==> src/rtl/instruction_fetch_unit_if.sv <==
// Bundle between the fetch unit, instruction memory, branch/hazard logic and the IF/ID stage.
// The fetch unit takes the master side; memory and the surrounding pipeline take the slave side.
interface instruction_fetch_unit_if;
    logic [31:0] Branch_target;
    logic        Branch_taken;
    logic        Stall;
    logic        Imem_req;
    logic [31:0] Imem_addr;
    logic        Imem_ready;
    logic [31:0] Imem_rdata;
    logic [31:0] IFID_pc;
    logic [31:0] IFID_instr;
    logic        IFID_valid;

    modport master (
        input  Branch_target,
        input  Branch_taken,
        input  Stall,
        input  Imem_ready,
        input  Imem_rdata,
        output Imem_req,
        output Imem_addr,
        output IFID_pc,
        output IFID_instr,
        output IFID_valid
    );

    modport slave (
        output Branch_target,
        output Branch_taken,
        output Stall,
        output Imem_ready,
        output Imem_rdata,
        input  Imem_req,
        input  Imem_addr,
        input  IFID_pc,
        input  IFID_instr,
        input  IFID_valid
    );
endinterface

==> src/rtl/instruction_fetch_unit.sv <==
// Instruction fetch stage: issues word fetches, absorbs decode stalls in a one-entry hold
// buffer and drops words belonging to a path that a taken branch has redirected away from.
module instruction_fetch_unit #(
    parameter logic [31:0] RESET_PC = 32'h00000000
) (
    input  logic                            CLK,
    input  logic                            RESET,
    instruction_fetch_unit_if.master        bus_io
);
    localparam logic [1:0] StFetch   = 2'd0;
    localparam logic [1:0] StHold    = 2'd1;
    localparam logic [1:0] StDiscard = 2'd2;

    localparam logic [31:0] NopInstr = 32'h00000013;

    logic [1:0]  state_q, state_d;
    logic [31:0] fetch_pc_q, fetch_pc_d;
    logic [31:0] redirect_pc_q, redirect_pc_d;
    logic [31:0] hold_pc_q, hold_pc_d;
    logic [31:0] hold_instr_q, hold_instr_d;
    logic [31:0] ifid_pc_q, ifid_pc_d;
    logic [31:0] ifid_instr_q, ifid_instr_d;
    logic        ifid_valid_q, ifid_valid_d;

    logic [31:0] target;
    logic [31:0] pc_plus4;

    assign target   = {bus_io.Branch_target[31:2], 2'b00};
    assign pc_plus4 = fetch_pc_q + 32'd4;

    assign bus_io.Imem_req   = RESET && (state_q != StHold);
    assign bus_io.Imem_addr  = {fetch_pc_q[31:2], 2'b00};
    assign bus_io.IFID_pc    = ifid_pc_q;
    assign bus_io.IFID_instr = ifid_instr_q;
    assign bus_io.IFID_valid = ifid_valid_q;

    always_comb begin
        state_d       = state_q;
        fetch_pc_d    = fetch_pc_q;
        redirect_pc_d = redirect_pc_q;
        hold_pc_d     = hold_pc_q;
        hold_instr_d  = hold_instr_q;
        ifid_pc_d     = ifid_pc_q;
        ifid_instr_d  = ifid_instr_q;
        ifid_valid_d  = ifid_valid_q;

        unique case (state_q)
            StHold: begin
                if (bus_io.Branch_taken) begin
                    fetch_pc_d   = target;
                    ifid_valid_d = 1'b0;
                    state_d      = StFetch;
                end else if (!bus_io.Stall) begin
                    ifid_pc_d    = hold_pc_q;
                    ifid_instr_d = hold_instr_q;
                    ifid_valid_d = 1'b1;
                    state_d      = StFetch;
                end
            end
            StDiscard: begin
                ifid_valid_d = 1'b0;
                // A branch arriving in the same cycle as the stale word still wins.
                if (bus_io.Branch_taken) begin
                    redirect_pc_d = target;
                end
                if (bus_io.Imem_ready) begin
                    fetch_pc_d = bus_io.Branch_taken ? target : redirect_pc_q;
                    state_d    = StFetch;
                end
            end
            default: begin
                if (bus_io.Branch_taken) begin
                    ifid_valid_d = 1'b0;
                    if (bus_io.Imem_ready) begin
                        fetch_pc_d = target;
                    end else begin
                        redirect_pc_d = target;
                        state_d       = StDiscard;
                    end
                end else if (bus_io.Imem_ready) begin
                    fetch_pc_d = pc_plus4;
                    if (bus_io.Stall) begin
                        hold_pc_d    = fetch_pc_q;
                        hold_instr_d = bus_io.Imem_rdata;
                        state_d      = StHold;
                    end else begin
                        ifid_pc_d    = fetch_pc_q;
                        ifid_instr_d = bus_io.Imem_rdata;
                        ifid_valid_d = 1'b1;
                    end
                end else if (!bus_io.Stall) begin
                    ifid_valid_d = 1'b0;
                end
            end
        endcase
    end

    always_ff @(posedge CLK) begin
        if (!RESET) begin
            state_q       <= StFetch;
            fetch_pc_q    <= RESET_PC;
            redirect_pc_q <= RESET_PC;
            hold_pc_q     <= 32'd0;
            hold_instr_q  <= 32'd0;
            ifid_pc_q     <= 32'd0;
            ifid_instr_q  <= NopInstr;
            ifid_valid_q  <= 1'b0;
        end else begin
            state_q       <= state_d;
            fetch_pc_q    <= fetch_pc_d;
            redirect_pc_q <= redirect_pc_d;
            hold_pc_q     <= hold_pc_d;
            hold_instr_q  <= hold_instr_d;
            ifid_pc_q     <= ifid_pc_d;
            ifid_instr_q  <= ifid_instr_d;
            ifid_valid_q  <= ifid_valid_d;
        end
    end
endmodule

==> src/flat_wrapper.sv <==
// flat-port wrapper written by rule: the top's interface ports become plain ports
module instruction_fetch_unit_flat 
#(
    parameter logic [31:0] RESET_PC = 32'h00000000
)
  (CLK, RESET, bus_io_Branch_target, bus_io_Branch_taken, bus_io_Stall, bus_io_Imem_ready, bus_io_Imem_rdata, bus_io_Imem_req, bus_io_Imem_addr, bus_io_IFID_pc, bus_io_IFID_instr, bus_io_IFID_valid);
  instruction_fetch_unit_if bus_io_i ();
  input  logic CLK;
  input  logic RESET;
  input wire logic [$bits(bus_io_i.Branch_target)-1:0] bus_io_Branch_target;
  input wire logic [$bits(bus_io_i.Branch_taken)-1:0] bus_io_Branch_taken;
  input wire logic [$bits(bus_io_i.Stall)-1:0] bus_io_Stall;
  input wire logic [$bits(bus_io_i.Imem_ready)-1:0] bus_io_Imem_ready;
  input wire logic [$bits(bus_io_i.Imem_rdata)-1:0] bus_io_Imem_rdata;
  output wire logic [$bits(bus_io_i.Imem_req)-1:0] bus_io_Imem_req;
  output wire logic [$bits(bus_io_i.Imem_addr)-1:0] bus_io_Imem_addr;
  output wire logic [$bits(bus_io_i.IFID_pc)-1:0] bus_io_IFID_pc;
  output wire logic [$bits(bus_io_i.IFID_instr)-1:0] bus_io_IFID_instr;
  output wire logic [$bits(bus_io_i.IFID_valid)-1:0] bus_io_IFID_valid;
  assign bus_io_i.Branch_target = bus_io_Branch_target;
  assign bus_io_i.Branch_taken = bus_io_Branch_taken;
  assign bus_io_i.Stall = bus_io_Stall;
  assign bus_io_i.Imem_ready = bus_io_Imem_ready;
  assign bus_io_i.Imem_rdata = bus_io_Imem_rdata;
  assign bus_io_Imem_req = bus_io_i.Imem_req;
  assign bus_io_Imem_addr = bus_io_i.Imem_addr;
  assign bus_io_IFID_pc = bus_io_i.IFID_pc;
  assign bus_io_IFID_instr = bus_io_i.IFID_instr;
  assign bus_io_IFID_valid = bus_io_i.IFID_valid;
  instruction_fetch_unit #(.RESET_PC(RESET_PC)) u_core (.CLK(CLK), .RESET(RESET), .bus_io(bus_io_i));
endmodule
==> config.mk <==
export PLATFORM = ihp-sg13g2
export DESIGN_NAME = instruction_fetch_unit_flat
export DESIGN_NICKNAME = d
export VERILOG_FILES = /design/src/rtl/instruction_fetch_unit_if.sv /design/src/rtl/instruction_fetch_unit.sv /design/src/flat_wrapper.sv
export SDC_FILE = /design/constraint.sdc
export NUM_CORES = 1
export LEC_CHECK = 0
export BUFFER_PORTS_ARGS = -buffer_cell sg13g2_buf_2
export CAP_MARGIN = 40
export CORE_UTILIZATION = 40
export DETAILED_ROUTE_END_ITERATION = 12
export PLACE_DENSITY = 0.68
export RECOVER_POWER = 100
export SLEW_MARGIN = 10
export SYNTH_ARGS = -nofsm -noshare
export SYNTH_HDL_FRONTEND = slang
export SYNTH_SLANG_ARGS = --single-unit
==> constraint.sdc <==
create_clock -name CLK -period 3.45 [get_ports CLK]
set_clock_uncertainty 0.15 [all_clocks]
set_input_delay 0.345 -clock CLK [delete_from_list [all_inputs] [get_ports CLK]]
set_output_delay 0.345 -clock CLK [all_outputs]
set_load 0.05 [all_outputs]
### Yosys cells after proc, flatten, opt, wreduce, memory -nomap -nowiden

Cells that the tools add are included.
W data, S select, Z words.

| storage, ports and cells | value |
|---|---|
| register bits | 195 |
| output and inout bits | 98 |
| word-level logic and storage cells | 72 |

| cells by class | value |
|---|---|
| add/subtract/negate cells | 1 |
| eq/ne operators | 11 |
| multiplexer cells | 36 |
| bitwise gates (word level) | 4 |
| reductions and logical operators | 12 |

Operator list:

| kind | count |
|---|---|
| $mux W32 | 18 |
| $pmux W32 S2 | 4 |
| $add A32 B3 Y32 const B | 1 |
| $mux W2 | 7 |
| $reduce_and A5 Y1 | 2 |
| $ne A2 B2 Y1 const B | 4 |
| $reduce_and A4 Y1 | 2 |
| $reduce_bool A2 Y1 | 3 |
| $mux W1 | 5 |
| $ne A5 B2 Y1 const B | 1 |
| $ne A2 B1 Y1 const B | 2 |
| $ne A4 B2 Y1 const B | 1 |
| $not A1 Y1 | 4 |
| $pmux W2 S2 | 1 |
| $reduce_bool A4 Y1 | 1 |
| $ne A3 B3 Y1 const B | 1 |
| $reduce_and A3 Y1 | 1 |
| $reduce_bool A3 Y1 | 1 |
| $eq A2 B1 Y1 const B | 1 |
| $eq A2 B2 Y1 const B | 1 |
| $pmux W1 S2 | 1 |
| $reduce_or A2 Y1 | 1 |
| $logic_and A1 B1 Y1 | 1 |

### Depth between registers and ports, before layout

Gate-level depths: netlist (run 1).

| logic depth | value |
|---|---|
| depth after elaboration | 4 |
| mapped depth | 10 |

### Worst setup path before layout (run 1)

No wires, ideal clock.

| timing | value |
|---|---|
| kind | flip-flop to output port |
| start point | register u_core.state_q[1] |
| end point | output bus_io_Imem_req |
| arrival | 0.995 ns |
| required time | 2.955 ns |
| path slack | 1.960 ns |
| stages on the path, launching flop included | 7 |
| path buffers | 4 |
| cell sequence | dfrbpq_1 buf_8 nand2b_1 buf_4 buf_4 buf_1 and2_1 |

| on the way | value |
|---|---|
| cells in the longest elaborated chain, start to end | 2 |

Ends and longest elaborated chain:

| item | RTL line | text |
|---|---|---|
| start: declaration | instruction_fetch_unit.sv:16 | `logic [1:0] state_q, state_d;` |
| start signal: assignment | instruction_fetch_unit.sv:100 | `state_q <= StFetch;` |
| start signal: assignment | instruction_fetch_unit.sv:109 | `state_q <= state_d;` |
| $ne A2 B1 Y1 | instruction_fetch_unit.sv:31 | `assign bus_io.Imem_req = RESET && (state_q != StHold);` |
| $logic_and A1 B1 Y1 | instruction_fetch_unit.sv:31 |  |
| end: declaration | flat_wrapper.sv:15 | `output wire logic [$bits(bus_io_i.Imem_req)-1:0] bus_io_Imem_req;` |

No other way between the ends.

### Worst setup path after layout (run 1)

| timing | value |
|---|---|
| start point | register u_core.state_q[0] |
| end point | output bus_io_Imem_req |

The elaborated chain is that of the path after synthesis.

==> impl.org, run 1 <==
** Outcome
- The flow ran to the end, but the final reports show violations.
- Violated checks :: max-fanout violations

** STA
- After routing, the total negative slack on setup checks comes to 0 ns.
- Headroom to the max-slew limit came out at 0.8054.
- Setup repair after global routing left no endpoint under its margin.
- Tightest Pin Transition :: 0.4880 ns
- Endpoints failing hold :: 0
- Timing-limited maximum frequency :: 0.4137 GHz
- Of the available clock period, the critical path in the final layout requires 0.7007.
- Final number of setup-violating endpoints :: 0
- Fin. max-slew vios :: 0
- Time the worst path needs with I/O delays and setup :: 2.417 ns
- The max-fanout violation count was 1.
- Across all hold checks on the routed design, the worst slack comes to 0.09508 ns.

** Floorplan
- Measured along the x axis, the die boundary spans 257.3 um.
- Overall die area :: 66190 sq um
- The initialized floorplan defines 58 standard-cell rows.
- Tap cell count :: 0
- After floorplanning, the core was sized to cover 48620 sq um.
- For this configuration, the core starts out at a cell density of 0.4064.
- Number of primary I/O pins :: 167
- Height of the die :: 257.3 um

** Global routing
- Across every metal layer, demand over resource in global routing totals 0.08193.
- Antenna violations before repair :: 0
- Vias in the first global route :: 9617
- Maximum number of pins on one net before global-route repair :: 17
- Total grt overflow :: 0
- Global-route wire length before repair :: 64110 um

** Pwr
- Power spread over the standard cell area amounts to 249.1 nW/um^2.
- Leakage power total :: 1.661 uW
- Maximum ir drop on the vdd rail :: 0.002987 V
- Final total power :: 5924 uW

** Hold path
- The worst hold path belongs to the class input pin to flop.
- The startpoint identified for the worst hold timing path is bus_io_Branch_target[21].

** Clock network
- Clock Latency Late Sink :: 0.37 ns
- PostCTS Resize Cnt :: 0
- After clock tree synthesis, the clock-pin slew on the worst setup and hold paths is 0.03 ns.
- CTS saw 195 sinks.
- Clock tree root driver cell :: buf_8
- Maximum number of buffers from clock root to sink :: 3
- The H-tree was split into 5 levels.
- CTS buffer count :: 49
- Clock tree from TritonCTS :: built

** Place
- Routability Congestion :: 0.5142
- Total half-perimeter wirelength after legalization and detailed placement :: 32110 um
- Counting tap cells, the placed design contains a total of 1519 instances.
- Count of input and output buffers :: 162

** Final layout
- Excluding fillers, the count of instances in the completed layout stands at 1604.
- Once layout is complete, the utilization of the core stands at 0.4892.
- Fraction of layout instances using a drive strength above 1 :: 0.07419
- Area delta synth->final :: 20.37%
- The layout has 2885 filler cells.
- After the last flow step, the layout net total stands at 1672.
- The number of antenna diodes in the final layout is 0.

** Synth
- In this run the cell area of the synthesized design comes to 19760 sq um.
- Synthesized instance count :: 1186
- Synth cell types :: 34
- A synthesized cell averages 16.66 sq um.
- The largest total area in the synthesized netlist belongs to dfrbpq_1.
- Main area contributors after synthesis :: dfrbpq_1, mux2_1, a21oi_1
- Primary FF master, synth :: dfrbpq_1
- After synthesis the netlist holds a flip-flop and latch count of 195.
- The share of synthesized area in the top cell type comes to 0.4834.
- For this run, the number of Yosys warnings is 1.
- The share of the Yosys chip area taken by registers is 0.4834.

** Job
- The tool flagged a number of max-cap violations equal to 0.

** Drt
- After detailed routing, the number of vias per cell comes to 5.794.
- The first detailed-routing pass ran for 5 iterations.
- Once detail routing completed, the nets flagged for antenna violations numbered 0.
- WL per Instance :: 25.70 um
- Wires add up to 41220 um.
- Via count :: 9293
- The first routing iteration left 481 violations.
- Post-route DRC violation count :: 0

** Setup path
- Of all nets on the critical path, the largest fanout is 8.
- Arrival time of the worst setup path :: 1.92 ns
- The worst setup path is captured at an output port.
- At the worst endpoint, the required time is 2.95 ns.
- Kind of start point of the critical path :: flop
- The worst register-to-register path begins at u_core.state_q[0]$_SDFFE_PN0P_.
- The setup path with the least slack is of type flop to output port.
- The critical path starts at u_core.state_q[0]$_SDFFE_PN0P_.
sequential cells by signal, indices dropped and copies added, names as in the netlist:
signal                    flops
u_core.bus_io.IFID_pc        32
u_core.hold_pc_q             32
u_core.fetch_pc_q            32
u_core.bus_io.IFID_instr     32
u_core.state_q                2
u_core.redirect_pc_q         32
u_core.bus_io.IFID_valid      1
u_core.hold_instr_q          32
Yosys cell counts (19+ instances only):
| library cell | n |
|---|---|
| a221oi_1 | 32 |
| buf_8 | 19 |
| nand3_1 | 26 |
| buf_2 | 29 |
| a21o_1 | 28 |
| nor3_1 | 79 |
| buf_4 | 27 |
| inv_1 | 22 |
| nor2_1 | 78 |
| dfrbpq_1 | 195 |
| a21oi_1 | 158 |
| o21ai_1 | 44 |
| mux2_1 | 95 |
| and2_1 | 39 |
| nand2b_1 | 71 |
| nand2_1 | 88 |
| buf_1 | 87 |
layout by cell type, fill, tap and decap left out, types with 7 or more instances in the layout:
master / netlist / routed
buf_1: 87 / 235
dfrbpq_1: 195 / 195
tiehi: 1 / 195
a21oi_1: 158 / 158
mux2_1: 95 / 95
nand2_1: 88 / 88
nor2_1: 78 / 81
nor3_1: 79 / 79
nand2b_1: 71 / 71
buf_2: 29 / 65
o21ai_1: 44 / 44
and2_1: 39 / 39
buf_8: 19 / 33
dlygate4sd3_1: 0 / 33
a221oi_1: 32 / 32
a21o_1: 28 / 28
nand3_1: 26 / 26
inv_1: 22 / 25
buf_16: 0 / 16
a22oi_1: 12 / 12
nand4_1: 12 / 12
nor4_1: 7 / 7
logic make-up (layout without fill, tap and decap cells):
logic type,after synthesis,in the layout,synth area share
flip-flops,195,195,0.4834
XOR/XNOR,1,1,0.0007346
AND/OR/NAND/NOR,434,434,0.1922
multiplexers,96,96,0.08824
buffers and inverters,184,407,0.09384
AO/OA/AOI/OAI,274,274,0.1408
other,2,197,0.0007346
path summary, 6_finish.rpt:
path | cells past startpoint | slack (ns) | endpoint
max reg2reg | 10 | 1.30 | u_core.bus_io.IFID_pc[27]$_SDFFE_PN0P_
max | 6 | 1.03 | bus_io_Imem_req
min reg2reg | 1 | 0.13 | u_core.redirect_pc_q[0]$_SDFFE_PN0P_
min | 3 | 0.1 | u_core.redirect_pc_q[21]$_SDFFE_PN0P_
area by class of cell:
class	instances	area (sq um)	area share
Multi-Input combinational cell	805	8328	0.3501
Sequential cell	195	9553	0.4016
Tie cell	197	1430	0.06011
Inverter	22	119.8	0.005035
Clock buffer	49	1504	0.06324
Timing Repair Buffer	333	2834	0.1192
Clock inverter	3	16.33	0.0006866
layer usage:
| layer | part of all wire | global-route usage | vias up | routed length [um] |
|---|---|---|---|---|
| Metal5 | 0 | 0 | - | 0 |
| Metal4 | 0.028 | 0.001309 | 0 | 1170 |
| Metal3 | 0.43 | 0.1258 | 171 | 17520 |
| Metal2 | 0.55 | 0.2089 | 4252 | 22530 |
| Metal1 | - | - | 4870 | - |
report_power, final:
group | switching, uW | total, uW | internal (uW)
clock | 706 | 2090 | 1380
combinational | 378 | 592 | 215
sequential | 56.4 | 3250 | 3190
stage by stage:
step	setup slack (ns)	area [sq um]
after floorplan	1.960	21180
after global placement	1.214	21910
after CTS	1.023	23970
final	1.033	23790
after detailed placement	1.143	21910
after global routing	0.8595	23790
repair_timing:
| action | in CTS | in global routing |
|---|---|---|
| hold buffers | 33 | 0 |
| setup buffers | 0 | 0 |
| hold endpoints to repair | 33 | 0 |
worst max-delay path: stages, from the launching register on:
cell	delay [ns]
dfrbpq_1	0.25
nand2b_1	0.21
buf_1	0.25
buf_1	0.23
buf_1	0.25
and2_1	0.14
buf_1	0.21
(Power assumes the default switching activity.)
==> run 2, diff against run 1 <==
- clock period: 3.45 -> 2.4 ns (I/O delays scaled with it)
==> impl.org, run 2 (synthesis gave the netlist of run 1 again) <==
** Clock network
- Clock Latency Late Sink :: 0.38 ns
- CTS built an H-tree with a depth of 5.
- Post-CTS repair changed the size of 0 cells.
- Hold repair after CTS inserted 65 buffers.
- The tree is rooted in a buf_8.
- The clock drives 195 sinks.
- Count of buffers added by post-CTS timing repair for setup :: 0
- Maximum number of buffers from clock root to sink :: 3
- Clock tree from TritonCTS :: built
- Counting the buffers created by CTS gives 49.
- Clock-pin slew was measured on the worst setup and hold paths at 0.03 ns.

** Hold path
- Launch instance of the worst min-delay path :: bus_io_Branch_taken
- Instance count along the most critical hold path :: 4
- Path category of the worst min-delay check :: input pin to flop

** Pwr
- Internal power consumption :: 6906 uW
- Of the total power, registers draw 0.545.
- Of the total power, combinational logic draws 0.104.
- IR analysis of the VDD net gives a maximum drop of 0.006265 V.
- The share of total power dissipated in the clock network is 0.351.
- Leakage power total :: 1.636 uW
- Switching part of the total :: 0.1933
- In this run the power density over the cells is 351.4 nW/um^2.
- Reported net switching power :: 1655 uW

** Setup path
- Counting buffers and inverters, the worst setup path is 6 cells deep.
- STA classifies the critical path startpoint as a flop.
- Most Frequent Cell on Critical Path :: buf_1
- Critical path required time :: 2.01 ns
- Capturing element type of the critical path :: output port
- Worst path top cell family by delay :: buffers and inverters
- Beginning of the critical path :: u_core.state_q[1]$_SDFFE_PN0P_
- The slowest stage of the critical path belongs to the cell buf_1.
- Arrival time of the worst setup path :: 1.79 ns
- Critical path, cell by cell :: buf_1, nand2b_1, buf_1, buf_1, and2_1, buf_1
- In this design, the stage delay of the slowest critical-path cell is 0.24 ns.
- Crit Path Class :: flop to output port
- The critical path contains buffers and inverters numbering 4 combined.
- Measured in cells, the most critical reg-to-reg path has a length of 5.
- The startpoint identified for the worst register-to-register timing path is u_core.fetch_pc_q[4]$_SDFFE_PN0P_.
- CP Max Fanout :: 8

** Global routing
- Maximum number of pins on one net before global-route repair :: 17
- The first global-routing pass estimated 65050 um of wire.
- The via count of the first global-routing pass came to 9758.
- Total track usage :: 0.08343
- The initial antenna violation count came to 0.
- Global routing finished with a remaining overflow of 0.

** STA
- After routing, the total negative slack on setup checks comes to 0 ns.
- Worst setup margin :: 0.2158 ns
- The final hold violation count was 0.
- Final cycle utilization of the critical path :: 0.9101
- Max-Slew Margin vs Limit :: 0.7556
- The final-report max-slew violation count is 0.
- The max-fanout violation count is 1.
- At the pin with the least slew margin, the transition time is 0.6128 ns.
- Setup violations remaining at the end of the flow were counted as 0.
- Timing-limited maximum frequency :: 0.4578 GHz
- The worst path needs 2.184 ns of the cycle, external delays included.
- Unrepaired setup endpoints after global routing :: false

** Floorplan
- Overall die area :: 66190 sq um
- Chip width :: 257.3 um
- Initial Util :: 0.4064
- For this design the top-level I/O count stands at 167.
- Height of the die :: 257.3 um
- Area of the placeable core :: 48620 sq um
- The design received a total of 0 well taps at floorplan.
- Row generation in the floorplan step produced 58 rows.

** Drt
- The detailed router finished its first iteration with 527 violations.
- Post-route DRC violation count :: 0
- Length of the first detailed-routing pass in iterations :: 5
- After detailed routing, the number of vias per cell comes to 5.779.
- For this block, the routed nets add up to 41940 um of wire.
- Count of antenna-violating nets left after detailed routing :: 0
- After detailed routing, the average wire length per cell comes to 25.50 um.
- The final route contains 9507 vias.

** Final layout
- Commonest non-fill, non-tap cells in the layout :: buf_1, dfrbpq_1, tiehi
- Fill cells in the final layout number 2854.
- Fraction of layout instances using a drive strength above 1 :: 0.07295
- The library cell used most frequently in the layout, excluding fill and tap cells, is buf_1.
- Area delta synth->final :: 23.31%
- Count of inserted antenna diode cells :: 0
- The net count of the finished layout is 1713.

** Job
- Max-cap violations in this run came to 0.

** Outcome
- Outcome :: complete, but fails checks
- The checks that failed: max-fanout violations.

** Place
- At the end of routability-driven placement, the weighted congestion stood at 0.5090.
- The count of buffers added on input and output ports is 162.
- Total half-perimeter wirelength after legalization and detailed placement :: 32150 um
- Worst-case setup slack after placement :: 0.3990 ns
==> run 2: changes by cell type in the layout (fill, tap and decap cells not counted), sizes merged <==
cell         before  now
dlygate4sd3      33   65
buf             349  358
==> run 2: per-stage QoR <==
stage / power (uW) / std cells / hold WS, ns / instance area (sq um) / util
floorplan: 5332 / 1381 / 0.1088 / 21180 / -
global placement: 5539 / 1528 / 0.1213 / 21990 / 0.4522
detailed placement: 5550 / 1528 / 0.1248 / 21990 / 0.4522
CTS: 8640 / 1645 / 0.08750 / 24570 / 0.5053
global route: 8845 / 1645 / 0.1068 / 24370 / 0.5012
finish: 8563 / 1645 / 0.1115 / 24370 / 0.5012
==> run 2: final cells by class <==
type	count	area, sq um	share of cell area
inverters	22	119.8	0.004914
flip-flops and latches	195	9553	0.3920
clock inverters	3	16.33	0.0006701
multi-input cells	805	8321	0.3415
repair buffers	374	3424	0.1405
tie cells	197	1430	0.05867
clock buffers	49	1504	0.06173
==> run 2: per-layer routing <==
layer	global-route usage	routed length, um
Metal2	0.2126	22350
Metal5	0	0
Metal4	0.001505	1837
Metal3	0.1280	17760
==> run 2: power groups by stage <==
stage          registers (uW)  logic, uW  clock network, uW
3_3_place_gp             4700        836                  0
3_5_place_dp             4710        844                  0
6_report                 4660        890               3010
2_1_floorplan            4760        574                  0
5_1_grt                  4680        975               3190
4_1_cts                  4670        911               3060
==> run 2: path summary, 6_finish.rpt <==
kind,end,slack [ns]
max,bus_io_Imem_req,0.22
min,u_core.state_q[1]$_SDFFE_PN0P_,0.11
max reg2reg,u_core.fetch_pc_q[21]$_SDFFE_PN0P_,0.34
min reg2reg,u_core.redirect_pc_q[0]$_SDFFE_PN0P_,0.13
==> run 2: tightest hold or removal path, cell delays in order <==
cell and delay (ns):
buf_2 0.10, buf_2 0.13, nand2b_1 0.05, a221oi_1 0.06
